[config.mk]
export PLATFORM = ihp-sg13g2
export DESIGN_NAME = bus_master_cmd_queue
export DESIGN_NICKNAME = d
export VERILOG_FILES = /design/src/rtl/bus_master_cmd_queue.sv
export SDC_FILE = /design/constraint.sdc
export NUM_CORES = 1
export LEC_CHECK = 0
export BUFFER_PORTS_ARGS = -buffer_cell sg13g2_buf_4
export CAP_MARGIN = 25
export CORE_ASPECT_RATIO = 0.75
export CORE_MARGIN = 35
export CORE_UTILIZATION = 45
export DETAILED_ROUTE_END_ITERATION = 16
export PLACE_DENSITY = 0.66
export SLEW_MARGIN = 15
export SYNTH_ARGS = -nofsm -noshare
export SYNTH_HDL_FRONTEND = slang
export SYNTH_SLANG_ARGS = --single-unit
[constraint.sdc]
create_clock -name CLK -period 1.25 [get_ports CLK]
set_input_delay 0.1875 -clock CLK [delete_from_list [all_inputs] [get_ports CLK]]
set_output_delay 0.1875 -clock CLK [all_outputs]
set_load 0.03 [all_outputs]
[src/rtl/bus_master_cmd_queue.sv]
// Command FIFO feeding a hold/execute/completion/release issuer on the bus master port.
// Define BUS_CMDQ_TIMEOUT_EN to compile in the EXEC watchdog abort.
module bus_master_cmd_queue #(
   parameter int DEPTH   = 4,
   parameter int GAP     = 2,
   parameter int TIMEOUT = 255
) (
   input  logic        CLK,
   input  logic        RST,
   input  logic        C_VALID,
   output logic        C_READY,
   input  logic [15:0] C_ADDR,
   input  logic        C_RW,
   input  logic [7:0]  C_WDATA,
   output logic        R_VALID,
   output logic        R_RW,
   output logic [7:0]  R_RDATA,
   output logic        R_ERR,
   output logic        M_HOLD,
   output logic        M_EXECUTE,
   output logic [15:0] M_ADDR,
   output logic        M_RW,
   output logic [7:0]  M_DIN,
   input  logic        M_DVALID,
   input  logic [7:0]  M_DOUT,
   input  logic        M_BSY
);
   localparam int PW = $clog2(DEPTH);
   localparam int CW = $clog2(DEPTH) + 1;
   localparam logic [CW-1:0] FULL     = CW'(DEPTH);
   localparam logic [3:0]    GAP_LAST = 4'(GAP - 1);

   localparam logic [1:0] IDLE    = 2'd0;
   localparam logic [1:0] HOLD    = 2'd1;
   localparam logic [1:0] EXEC    = 2'd2;
   localparam logic [1:0] RELEASE = 2'd3;

   generate
      if (DEPTH < 2 || DEPTH > 16 || (DEPTH & (DEPTH - 1)) != 0 ||
          GAP < 1 || GAP > 15 || TIMEOUT < 1 || TIMEOUT > 255) begin : g_bad_param
         $error("bus_master_cmd_queue: parameter out of range");
      end
   endgenerate

   logic [24:0]   mem [DEPTH];
   logic [PW-1:0] wr_ptr;
   logic [PW-1:0] rd_ptr;
   logic [CW-1:0] count;
   logic [1:0]    state;
   logic [3:0]    gap_cnt;
   logic [24:0]   head;
   logic          push;
   logic          pop;
   logic          done;
   logic          abort;

   assign C_READY   = (count != FULL);
   assign push      = C_VALID && C_READY;
   assign head      = mem[rd_ptr];
   assign done      = (state == EXEC) && M_DVALID;
   assign pop       = done || abort;
   assign M_HOLD    = (state == HOLD) || (state == EXEC);
   assign M_EXECUTE = (state == EXEC);

`ifdef BUS_CMDQ_TIMEOUT_EN
   localparam logic [7:0] WD_LAST = 8'(TIMEOUT - 1);
   logic [7:0] wd;

   // A completion arriving on the terminal watchdog edge takes priority over the abort.
   assign abort = (state == EXEC) && !M_DVALID && (wd == WD_LAST);

   always_ff @(posedge CLK) begin
      if (RST)
         wd <= '0;
      else if (state == HOLD)
         wd <= '0;
      else if (state == EXEC)
         wd <= wd + 8'd1;
   end
`else
   assign abort = 1'b0;
`endif

   always_ff @(posedge CLK) begin
      if (push)
         mem[wr_ptr] <= {C_ADDR, C_RW, C_WDATA};
   end

   always_ff @(posedge CLK) begin
      if (RST) begin
         wr_ptr <= '0;
         rd_ptr <= '0;
         count  <= '0;
      end else begin
         if (push)
            wr_ptr <= wr_ptr + PW'(1);
         if (pop)
            rd_ptr <= rd_ptr + PW'(1);
         case ({push, pop})
            2'b10:   count <= count + CW'(1);
            2'b01:   count <= count - CW'(1);
            default: count <= count;
         endcase
      end
   end

   always_ff @(posedge CLK) begin
      if (RST) begin
         state   <= IDLE;
         gap_cnt <= '0;
         M_ADDR  <= '0;
         M_RW    <= 1'b0;
         M_DIN   <= '0;
         R_VALID <= 1'b0;
         R_RW    <= 1'b0;
         R_RDATA <= '0;
         R_ERR   <= 1'b0;
      end else begin
         R_VALID <= pop;
         if (pop) begin
            R_RW    <= M_RW;
            R_RDATA <= (done && !M_RW) ? M_DOUT : 8'h00;
            R_ERR   <= abort;
         end
         case (state)
            IDLE: begin
               if (count != '0 && !M_BSY) begin
                  state  <= HOLD;
                  M_ADDR <= head[24:9];
                  M_RW   <= head[8];
                  // Reads leave M_DIN at whatever the last write drove.
                  if (head[8])
                     M_DIN <= head[7:0];
               end
            end
            HOLD:
               state <= EXEC;
            EXEC: begin
               if (pop) begin
                  state   <= RELEASE;
                  gap_cnt <= GAP_LAST;
               end
            end
            default: begin
               if (gap_cnt == 4'd0)
                  state <= IDLE;
               else
                  gap_cnt <= gap_cnt - 4'd1;
            end
         endcase
      end
   end
endmodule

# --- Word-level counts from Yosys, hierarchy flattened ---
# Memory sizes are Yosys's and may differ from the RTL's. A register that Yosys moved wholly into a read port is not among the register bits.
# Cells that the tools add are included.
word_totals:
  mem_bits_rw: 100
  mem_count: 1
  out_inout_bits: 39
  regBits: 48
  input_bits: 38
classes:
  n_eq_ne: 8
  add_sub_neg: 5
  bitwise: 1
  muxes: 13
  n_reduce_logical: 17
mem_list:
  columns: ["name", "words", "word_bits", "rd", "rd_clocked_by_memory_dff", "write_ports", "line_no", "rtl"]
  rows:
  - ["mem", 4, 25, 1, 1, 1, "45", "logic [24:0] mem [DEPTH];"]
ops:
  columns: ["cell", "n"]
  rows:
  - ["$mux W2", 5]
  - ["$reduce_and A3 Y1", 3]
  - ["$mux W4", 2]
  - ["$mux W8", 1]
  - ["$pmux W4 S2", 1]
  - ["$pmux W2 S3", 1]
  - ["$pmux W3 S2", 1]
  - ["$add A2 B1 Y2 const B", 2]
  - ["$eq A2 B1 Y1 const B", 2]
  - ["$eq A2 B2 Y1 const B", 2]
  - ["$logic_and A1 B1 Y1", 4]
  - ["$logic_not A4 Y1", 1]
  - ["$ne A2 B2 Y1 const B", 2]
  - ["$reduce_bool A4 Y1", 1]
  - ["$sub A4 B1 Y4 const B", 1]
  - ["$add A3 B1 Y3 const B", 1]
  - ["$ne A3 B3 Y1 const B", 1]
  - ["$reduce_bool A3 Y1", 1]
  - ["$sub A3 B1 Y3 const B", 1]
  - ["$logic_not A1 Y1", 2]
  - ["$logic_not A2 Y1", 1]
  - ["$mux W1", 2]
  - ["$ne A2 B1 Y1 const B", 1]
  - ["$reduce_and A2 Y1", 1]
  - ["4 further kinds", 4]

# --- Longest topological paths before layout ---
# Gate-level depths: netlist of run 1.
depth:
  ltp_word: 4
  mapped_depth: 7
  mapped_depth_nobuf: 5

# --- Worst setup path before layout of run 1 ---
# Ideal clock, no wire load.
synth_timing:
  kind: "reg2reg"
  from: "register count[0]"
  to: "memory mem[0][0]"
  t_arrival_ps: 914
  setup_time_ps: 117
  t_required_ps: 1133
  path_slack_ps: 219
  stages_incl_launch_ff: 8
  cell_sequence: "dfrbpq_1 buf_16 or2_1 o21ai_1 nor3_2 buf_8 buf_16 mux2_1"
synth_between:
  elab_chain_len: 4
synth_rtl:
  columns: ["item", "line_no", "rtl"]
  rows:
  - ["start, declared", "48", "logic [CW-1:0] count;"]
  - ["start signal, assigned", "100", "2'b10: count <= count + CW'(1);"]
  - ["start signal, assigned", "101", "2'b01: count <= count - CW'(1);"]
  - ["start signal, assigned", "102", "default: count <= count;"]
  - ["$ne A3 B3 Y1", "57", "assign C_READY = (count != FULL);"]
  - ["$logic_and A1 B1 Y1", "58", "assign push = C_VALID && C_READY;"]
  - ["$mux W1", "85", "if (push)"]
  - ["$mux W1 (implied by the code)", "86", "mem[wr_ptr] <= {C_ADDR, C_RW, C_WDATA};"]
  - ["end, declared", "45", null]
# No other way between the ends.

# --- Worst setup path after layout of run 1 ---
layout_timing:
  from: "register state[0]"
  to: "output M_HOLD"
layout_between:
  elab_chain_len: 2
  elab_cells_between_ends: 3
  classes_between: "eq/ne: 2; reduce/logical: 1"
layout_rtl:
  columns: ["item", "line_no", "rtl"]
  rows:
  - ["start, declared", "49", "logic [1:0] state;"]
  - ["start signal, assigned", "109", "state <= IDLE;"]
  - ["start signal, assigned", "128", "state <= HOLD;"]
  - ["start signal, assigned", "137", "state <= EXEC;"]
  - ["$eq A2 B1 Y1 / $eq A2 B2 Y1 (equally long branches)", "62", "assign M_HOLD = (state == HOLD) || (state == EXEC);"]
  - ["$logic_or A1 B1 Y1 (*)", "62", null]
  - ["end, declared", "19", "output logic M_HOLD,"]
# Every way passes the cells marked *; elsewhere a longest branch is shown, timed or not.

==> results of run 1 <==
layout by cell type, fill, tap and decap left out, types with 4 or more instances in the layout:
| cell type | n |
|---|---|
| nand2_1 | 59 |
| o21ai_1 | 6 |
| buf_2 | 14 |
| dlygate4sd3_1 | 23 |
| mux2_1 | 98 |
| tiehi | 150 |
| buf_4 | 84 |
| a21oi_1 | 40 |
| dfrbpq_1 | 150 |
| buf_16 | 16 |
| buf_8 | 40 |
| nand2b_1 | 10 |
| nand3b_1 | 11 |
| nand3_1 | 5 |
| nor3_1 | 4 |
| mux2_2 | 5 |
| mux4_1 | 25 |
| inv_1 | 16 |
| xnor2_1 | 4 |
| buf_1 | 20 |
| nor2_1 | 11 |
cell type report:
class / instances / area (µm²)
inverters: 6 / 32.66
tie cells: 151 / 1096
clock buffers: 49 / 1504
flip-flops and latches: 150 / 7348
repair buffers: 148 / 2032
multi-input cells: 297 / 4349
clock inverters: 10 / 54.43
fillers: 1259 / 10300
logic make-up (layout without fill, tap and decap cells):
group | after synthesis | in the layout | share of synthesized area [%]
xor+xnor | 6 | 6 | 0.7052
mux | 128 | 128 | 22.92
compound gates | 49 | 49 | 3.702
other cells | 2 | 151 | 0.1175
buf+inv | 43 | 213 | 5.201
simple gates | 114 | 114 | 7.860
flops | 150 | 150 | 59.50
worst paths after layout:
check / from / end / slack [ns] / cells past startpoint
worst max-delay path: state[0] / M_HOLD / 0.06 / 3
worst min register to register: gap_cnt[3] / gap_cnt[3] / 0.29 / 2
worst max register to register: count[0] / mem[2][9] / 0.07 / 6
worst min-delay path: C_ADDR[12] / mem[3][21] / 0.02 / 2
cell usage after synthesis, drive strengths merged:
| master | count | share of area [%] |
|---|---|---|
| nor2b | 3 | 0.22 |
| nand4 | 2 | 0.18 |
| and2 | 1 | 0.073 |
| nand3b | 11 | 1.1 |
| nor3 | 5 | 0.43 |
| nor4 | 2 | 0.18 |
| a21o | 2 | 0.21 |
| mux4 | 25 | 7.7 |
| dfrbpq | 150 | 59 |
| mux2 | 103 | 15 |
| buf | 37 | 4.9 |
| nand2b | 10 | 0.73 |
| xnor2 | 4 | 0.47 |
| and3 | 1 | 0.10 |
| nand2 | 59 | 3.5 |
| tielo | 1 | 0.059 |
| inv | 6 | 0.26 |
| o21ai | 6 | 0.44 |
| xor2 | 2 | 0.24 |
| a21oi | 41 | 3.1 |
| nor2 | 12 | 0.73 |
| nand3 | 5 | 0.37 |
| or2 | 3 | 0.25 |
| tiehi | 1 | 0.059 |
per-stage QoR:
step                      instance area (µm²)  util, %
after floorplan                         13430        -
after global placement                  14470    54.16
after detailed placement                14470    54.16
after CTS                               16320    61.10
after global routing                    16420    61.44
final                                   16420    61.44
flip-flops by register name (all words and copies together) (netlist names), named ones only:
name	cells
mem	100
M_ADDR	16
M_DIN	8
R_RDATA	8
gap_cnt	4
count	3
rd_ptr	2
state	2
wr_ptr	2
M_RW	1
R_RW	1
R_VALID	1
layer usage:
| layer | part of all wire (%) | up-vias | routed length [µm] |
|---|---|---|---|
| Metal3 | 49 | 25 | 10870 |
| Metal2 | 51 | 2004 | 11330 |
| Metal5 | 0 | - | 0 |
| Metal1 | - | 2380 | - |
| Metal4 | 0.58 | 0 | 130 |
worst max-delay path, delay by kind of cell (launching register included):
family,cells,cell delay (ns)
flip-flops,1,0.21
buffers and inverters,2,0.28
XOR/XNOR,1,0.13
what timing repair did:
item,4_1_cts,5_1_grt
endpoints found under the hold margin,31,9
pin swaps,0,1
gates resized for setup,1,3
setup buffers,0,0
hold buffers,18,5
setup endpoints to repair,1,3
power by group through the flow:
stage | Clock (mW) | Combinational, mW | Sequential [mW]
2_1_floorplan | 0 | 1.44 | 8.63
3_3_place_gp | 0 | 1.89 | 8.68
3_5_place_dp | 0 | 1.93 | 8.72
4_1_cts | 5.54 | 1.98 | 8.68
5_1_grt | 5.78 | 2.16 | 8.77
6_report | 5.49 | 1.98 | 8.67
==> impl_results.md, run 1 <==
* Worst-path fanout max at 8
* Crit path arrival time at 1.00 ns
* Wire per inst at 27.53 µm
* Final cell count without fillers at slightly above 800
* RSZ-0062 raised after global routing: true
* P_leak at 784.2 nW
* Initial DRC count at 155
* Part of the power in registers at approximately 54%
* Die height at between 200 and 250 µm
* Max Cap Viol at 0
* TritonCTS Buffers at a little under 50
* Overall Power at 16.14 mW
* Htree depth at 5
* Die width at between 200 and 300 µm
* Crit. End Element: primary output
* Slew margin rel. at between 80 and 90%
* Antenna violations before repair at 0
* Metal4 GRT Util at 0%
* Finish-stage setup viols at 0
* Period utilisation layout at between 90% and 100%
* Metal2 usage in global routing at a little under an eighth
* Worst Tran Pin Value at 0.2577 ns
* Yosys cell types at 33
* Worst path max stage delay at between 0.2 and 0.25 ns
* DRC violations left at 0
* First-pass GRT wire length at 34.15 mm
* Type of origin of the critical path: flip-flop
* Worst-path clk slew at approximately 0.030 ns
* Clock buffer depth at 3
* Dpl ws at ~0.08 ns
* Gr busiest metal: Metal2
* Starting density of the core at between 40% and 50%
* Max-slew violation count at 0
* Via density at between 5 and 6
* GP Congestion at 0.5342
* Largest net degree at the start of global routing at 17
* Die footprint at 0.05578 mm²
* Crit path kind: flip-flop to primary output
* Slowest CP cell: dfrbpq_1
* Power share of the clock group at 34.0%
* Int Pwr at 13.24 mW
* Core Area at ~0.027 mm²
* Grt total ovfl at 0
* Total net switching power at roughly 2.9 mW
* Power per cell area at around 980 mW/mm²
* CP cell instances: buf_2, xor2_1, buf_4
* CP required at 1.06 ns
* DRT antenna net count at 0
* Tap cell count at 0
* Initial DRT Pass Iterations at 4
* Setup ws final at roughly 0.064 ns
* DR vias at about 4,400
* Synth Instances at between 400 and 500
* Tmin final at 1.186 ns
* Failing checks: max-fanout violations
* Final WL at around 22 mm
* Antenna cell count at 0
* Seq/Total Area, Yosys at 59.50%
* Cell Area, Synth at roughly 0.012 mm²
* Gate power share at between 10% and 20%
* Switching share of power at between 10% and 20%
* Share of cells above drive strength 1 at between 20% and 30%
* Max-fanout violation count at 1
* Placed Cells at ~730
* Final hold vios at 0
* Mapped Avg Cell Area at around 25 µm²
* Max IR drop VDD at roughly 13,000 µV
* GR Util All Layers at between 5 and 6%
* Final TNS setup at 0 ns
* Number of port buffers at 75
* Hold_ws at ~0.021 ns
* Clk root buf: buf_8
* Synthesized flop and latch total at 150
* Clk_skew at approximately 0.0081 ns
* TritonCTS clock tree: built
* Number of global-route vias before repair at roughly 4,800
* Cell row count at 37
* Worst skew pair latency at between 0.3 and 0.4 ns
* Outcome: complete, but fails checks
* Sink Count at 150
* Hpwl dp at about 17 mm
* Hold WC Path Type: primary input to flip-flop
* IO Count at 77
* Syn-to-layout area delta at 32.92%
* Nets@finish at 841
* GR Util Metal3 at approximately a tenth
* F_max at 843.3 MHz
* Yosys warnings at 1
(Power assumes the default switching activity.)
==> inputs of run 2 (changes only) <==
--- a/config.mk
+++ b/config.mk
@@ -11,7 +11,7 @@
 export CORE_MARGIN = 35
 export CORE_UTILIZATION = 45
 export DETAILED_ROUTE_END_ITERATION = 16
-export PLACE_DENSITY = 0.66
+export PLACE_DENSITY = 0.65
 export SLEW_MARGIN = 15
 export SYNTH_ARGS = -nofsm -noshare
 export SYNTH_HDL_FRONTEND = slang
==> run 2 against run 1 <==
Net effect:
- the run still ends with max-fanout violations unresolved
- die area unchanged
- routed wire length about the same
- clock-buffer cell count unchanged
- non-clock buffer count increased by 5
- design area rose by 0.51%
- clock power is essentially flat
- clock skew increased by 0.0021 ns
- hold slack worse by 0.0022 ns
- register-to-register slack gained 0.04 ns
- maximum frequency rose by 3.1%
==> impl_results.md, run 2 (synthesis results as in run 1) <==
* TritonCTS Buffers at 49
* Gate power share at ~12%
* Slowest CP cell: dfrbpq_2
* CP required at roughly 1.1 ns
* Path depth of the worst reg2reg path at 6
* WL Metal4 at 23 µm
* Worst skew pair latency at approximately 0.38 ns
* Grt total ovfl at 0
* Failing checks: max-fanout violations
* GR Util All Layers at 5.323%
* Initial DRC count at a little over 100
* DR top layer: Metal4
* Core Area at 0.02672 mm²
* Biggest regs: mem: 100 flops, M_ADDR: 16 flops
* Hold Startpoint: C_ADDR[13]
* DR WL Metal3 at 10.76 mm
* Tmin final at 1.150 ns
* Worst path max stage delay at 0.22 ns
* DRC violations left at 0
* Largest Register: mem
* Type of origin of the critical path: flip-flop
* Clk_skew at 0.01026 ns
* DR vias at between 4,000 and 5,000
* Hold path endpoint: mem[2][22]
* Reg2Reg Setup Slack at 0.11 ns
* Final TNS setup at 0 ns
* IO Count at 77
* Leading cell type in the layout, fill and taps excluded: tiehi
* First-pass GRT wire length at 33.94 mm
* Nets@finish at roughly 850
* Hold WC Path Type: primary input to flip-flop
* Number of port buffers at 75
* Worst Hold Depth at 2
* Die height at approximately 210 µm
* Metal2 Wirelength at 11.52 mm
* Initial DRT Pass Iterations at 4
* Via density at ~5.4
* RSZ-0062 raised after global routing: false
* Top Family by Delay on Critical Path: buffers and inverters
* Number of global-route vias before repair at between 4,000 and 5,000
* Crit. End Element: primary output
* Clk root buf: buf_8
* P_leak at 781.8 nW
* Max Cap Viol at 0
* Final hold vios at 0
* Crit path kind: flip-flop to primary output
* Sequential Area at about 0.0074 mm²
* Die width at roughly 260 µm
* Power per cell area at between 900 and 1000 mW/mm²
* TritonCTS clock tree: built
* Syn-to-layout area delta at 33.60%
* DRT antenna net count at 0
* Power share of the clock group at 33.9%
* Worst-path fanout max at 7
* GP Congestion at between 0.5 and 0.6
* Worst Path Buf+Inv at 2
* Largest net degree at the start of global routing at 17
* Part of the power in registers at 53.7%
* Clock buffer depth at 3
* Htree depth at 5
* Crit path arrival time at 0.96 ns
* Switching share of power at between 10% and 20%
* F_max at a little under 900 MHz
* Int Pwr at ~13 mW
* Finish-stage setup viols at 0
* Max-fanout violation count at 1
* Starting density of the core at approximately 46%
* Outcome: complete, but fails checks
* Share of cells above drive strength 1 at between 20% and 30%
* Hpwl dp at approximately 17 mm
* Most frequent cells in the layout: 150 x tiehi, 147 x dfrbpq_1, 98 x mux2_1
* Final WL at about 22 mm
* Placed Cells at 730
* Max FFs per register at 100
* Total net switching power at slightly below 3 mW
* Worst-path clk slew at 0.03 ns
* R2R Path Start: count[1]
* Multi-input gate area at about 0.0044 mm²
* Most used cell, CP: buf_4
* Max-slew violation count at 0
* Tap cell count at 0
* Die footprint at ~0.056 mm²
* Slew margin rel. at between 80% and 90%
* Reg-to-reg endpoint: mem[0][1]
* Period utilisation layout at 92.01%
* CP cell instances: buf_4, xor2_1, buf_4
* Max IR drop VDD at approximately 18,000 µV
* Final cell count without fillers at about 820
* Filler Cell Count at roughly 1,300
* Wire per inst at between 20 and 30 µm
* Sink Count at 150
* Antenna violations before repair at 0
* Worst Tran Pin Value at between 0.3 and 0.4 ns
* Cell row count at 37
* Antenna cell count at 0
run 2: how the worst max path moves through the flow:
| stage | from | to | slack (ns) | depth (start not counted) |
|---|---|---|---|---|
| 2_1_floorplan | count[0] | mem[0][0] | 0.22 | 7 |
| 3_3_place_gp | state[1] | R_RDATA[2] | 0.11 | 7 |
| 3_5_place_dp | flip-flop | M_DIN[2] | 0.05 | 5 |
| 4_1_cts | state[0] | M_HOLD | 0.01 | 3 |
| 5_1_grt | flip-flop | M_DIN[2] | 0.007 | 6 |
| 6_report | state[0] | M_HOLD | 0.1 | 3 |
run 2: through the flow:
step	util, %	hold WS (ns)	power [mW]	instance area, µm²	setup WS [ns]
finish	61.75	0.01866	16.17	16500	0.09991
global route	61.75	0.005653	16.75	16500	0.007373
CTS	60.91	0.0007394	16.22	16270	0.01002
detailed placement	54.21	0.2905	10.69	14480	0.05172
global placement	54.21	0.2760	10.59	14480	0.1077
floorplan	-	0.2601	10.07	13430	0.2187
run 2: cell type report:
| type | count | share of cell area, % |
|---|---|---|
| sequential | 150 | 44.57 |
| multi-input combinational | 297 | 26.41 |
| timing repair buffer | 153 | 12.72 |
| inverter | 6 | 0.2089 |
| tie | 151 | 6.642 |
| clock buffer | 49 | 9.116 |
| clock inverter | 10 | 0.3299 |
run 2: timing repair:
action                     4_1_cts  5_1_grt
setup buffers                    0        4
setup endpoints to repair        2       69
gates resized for setup          3        7
gates cloned                     0        0
hold buffers                    13       10
pin swaps                        0        4
hold endpoints to repair        19       17
run 2: routing by layer:
metal   global-route usage, %  vias up
Metal1                      -     2380
Metal2                  12.02     1983
Metal3                  9.508        8
Metal4                      0        0
Metal5                      0        -
run 2: power groups by stage:
| stage | Clock [mW] | Combinational, mW | Sequential, mW |
|---|---|---|---|
| floorplan | 0 | 1.44 | 8.63 |
| global placement | 0 | 1.89 | 8.70 |
| detailed placement | 0 | 1.94 | 8.75 |
| CTS | 5.53 | 1.99 | 8.70 |
| global route | 5.77 | 2.18 | 8.79 |
| finish | 5.48 | 2.00 | 8.69 |
==> inputs of run 3 (changes only) <==
--- a/config.mk
+++ b/config.mk
@@ -9,9 +9,10 @@
 export CAP_MARGIN = 25
 export CORE_ASPECT_RATIO = 0.75
 export CORE_MARGIN = 35
-export CORE_UTILIZATION = 45
+export CORE_UTILIZATION = 35
 export DETAILED_ROUTE_END_ITERATION = 16
-export PLACE_DENSITY = 0.65
+export GPL_ROUTABILITY_DRIVEN = 0
+export PLACE_DENSITY = 0.52
 export SLEW_MARGIN = 15
 export SYNTH_ARGS = -nofsm -noshare
 export SYNTH_HDL_FRONTEND = slang
==> run 3 against run 2 <==
Net effect:
- the run still ends with max-fanout violations unresolved
- hold slack improved by 0.0075 ns
- clock-buffer cell count did not move
- sequential share of layout area fell by 0.29 points
- utilization fell by 13 points
- via count fell by 0.73%
==> impl_results.md, run 3 (synthesis results as in run 1) <==
* Outcome: complete, but fails checks
* Failing checks: max-fanout violations
* RSZ-0062 raised after global routing: true
* Hold path endpoint: mem[0][19]
* TritonCTS Buffers at between 40 and 50
* Initial DRT Pass Iterations at 4
* Tmin final at around 1.2 ns
* CP required at between 1 and 1.5 ns
* Clk_skew at between 0.004 and 0.005 ns
* Max-slew violation count at 0
* Wire per inst at ~28 µm
* Sink Count at 150
* First-pass GRT wire length at 35.08 mm
* Htree depth at 5
* Worst Path Buf+Inv at 2
* Crit path kind: flip-flop to flip-flop
* Reg-to-reg endpoint: M_ADDR[7]
* Hpwl dp at around 18 mm
* Final cell count without fillers at 822
* Most frequent cells in the layout: 150 x tiehi, 147 x dfrbpq_1, 98 x mux2_1
* Hold WC Path Type: primary input to flip-flop
* Placed Cells at about 740
* Crit. End Element: flip-flop
* Die height at 232.7 µm
* Overall Power at approximately 16 mW
* Leading cell type in the layout, fill and taps excluded: tiehi
* Setup ws final at 0.07844 ns
* Die width at approximately 290 µm
* Multi-input gate area at around 0.0044 mm²
* Number of port buffers at between 70 and 80
* Path depth of the worst reg2reg path at 5
* Initial DRC count at 64
* Dpl ws at roughly 0.047 ns
* Via density at 5.279
* Clock buffer depth at 3
* Die footprint at 0.06676 mm²
* Final TNS setup at 0 ns
* TritonCTS clock tree: built
* Max-fanout violation count at 1
* Number of global-route vias before repair at roughly 4,800
* Slew margin rel. at between 90% and 100%
* DRC violations left at 0
* Worst-path clk slew at ~0.03 ns
* IO Count at 77
* Largest Register: mem
* Grt total ovfl at 0
* Period utilisation layout at between 90% and 100%
* Cell row count at between 40 and 50
* Reg2Reg Setup Slack at roughly 0.078 ns
* Hold Startpoint: C_ADDR[10]
* Worst path max stage delay at between 0.2 and 0.3 ns
* DRT antenna net count at 0
* Max FFs per register at 100
* Antenna violations before repair at 0
* DR vias at 4,339
* Worst skew pair latency at roughly 0.37 ns
* Worst Hold Depth at 2
* Top Family by Delay on Critical Path: buffers and inverters
* Starting density of the core at a little over a third
* Final hold vios at 0
* Crit path arrival time at approximately 1.4 ns
* F_max at roughly 850 MHz
* Nets@finish at approximately 850
* Sequential Area at about 0.0074 mm²
* Core Area at approximately 0.034 mm²
* Worst-path fanout max at 8
* Filler Cell Count at roughly 1,900
* Biggest regs: mem: 100 flops, M_ADDR: 16 flops
* Syn-to-layout area delta at 34.48%
* Finish-stage setup viols at 0
* Antenna cell count at 0
* P_leak at ~1200 nW
* Tap cell count at 0
* Share of cells above drive strength 1 at 20.92%
* Clk root buf: buf_8
* Type of origin of the critical path: flip-flop
* CP cell instances: buf_4, buf_1, mux4_1, nand2_1, a21oi_1
* Worst Tran Pin Value at 0.2452 ns
* Largest net degree at the start of global routing at 17
* Final WL at around 23 mm
* Max IR drop VDD at between 10,000 and 15,000 µV
* Placed cell area at 0.01461 mm²
* GR Util All Layers at 4.675%
* Slowest CP cell: mux4_1
* Max Cap Viol at 0
* Power per cell area at 975.3 mW/mm²
* Final instance area at around 0.017 mm²
-- run 3: cell types whose count changed in the layout (fill, tap and decap cells not counted) --
cell,delta
inv_2,-1
buf_2,+3
inv_1,+1
buf_8,+2
buf_1,-3
buf_4,+4
-- run 3: worst max path at each step --
stage,depth (start not counted),to,from
3_5_place_dp,5,M_ADDR[1],flip-flop
4_1_cts,3,M_HOLD,state[1]
2_1_floorplan,7,mem[0][0],count[0]
5_1_grt,3,M_HOLD,state[0]
3_3_place_gp,5,M_ADDR[1],flip-flop
6_report,5,M_ADDR[7],flip-flop
-- run 3: worst register-to-register path, delay by kind of cell, from the launching register on --
| family | cells | stage delay, ns |
|---|---|---|
| buf+inv | 2 | 0.38 |
| mux | 1 | 0.30 |
| flops | 1 | 0.26 |
| simple gates | 1 | 0.06 |
| compound gates | 1 | 0.06 |
-- run 3: area by class of cell --
| type | instances | share of cell area, % |
|---|---|---|
| clock buffers | 49 | 9.056 |
| clock inverters | 10 | 0.3277 |
| inverters | 6 | 0.1966 |
| multi-input cells | 297 | 26.24 |
| flip-flops and latches | 150 | 44.28 |
| tie cells | 151 | 6.598 |
| repair buffers | 159 | 13.31 |
-- run 3: where the power goes --
part	internal [mW]	total, mW	switching (mW)
combinational	1.25	2.03	0.779
sequential	8.21	8.67	0.460
clock	3.81	5.50	1.68
-- run 3: repair_timing --
action                     4_1_cts  5_1_grt
pin swaps                        0        1
setup endpoints to repair        1       21
hold endpoints to repair        23       10
setup buffers                    0        2
cloned                           0        0
hold buffers                    16        7
resized for setup                1        9
-- run 3: per-layer routing --
layer / up-vias / wire [µm] / global-route usage [%]
Metal5: - / 0 / 0
Metal4: 0 / 29 / 0
Metal3: 13 / 11700 / 8.567
Metal2: 1927 / 11610 / 10.26
Metal1: 2399 / - / -
-- run 3: per-stage QoR --
stage / utilization [%] / hold WS, ns
6_report: 48.33 / 0.02614
4_1_cts: 47.81 / 0.0005578
2_1_floorplan: - / 0.2601
3_3_place_gp: 42.51 / 0.2773
5_1_grt: 48.33 / 0.0006544
3_5_place_dp: 42.51 / 0.2878
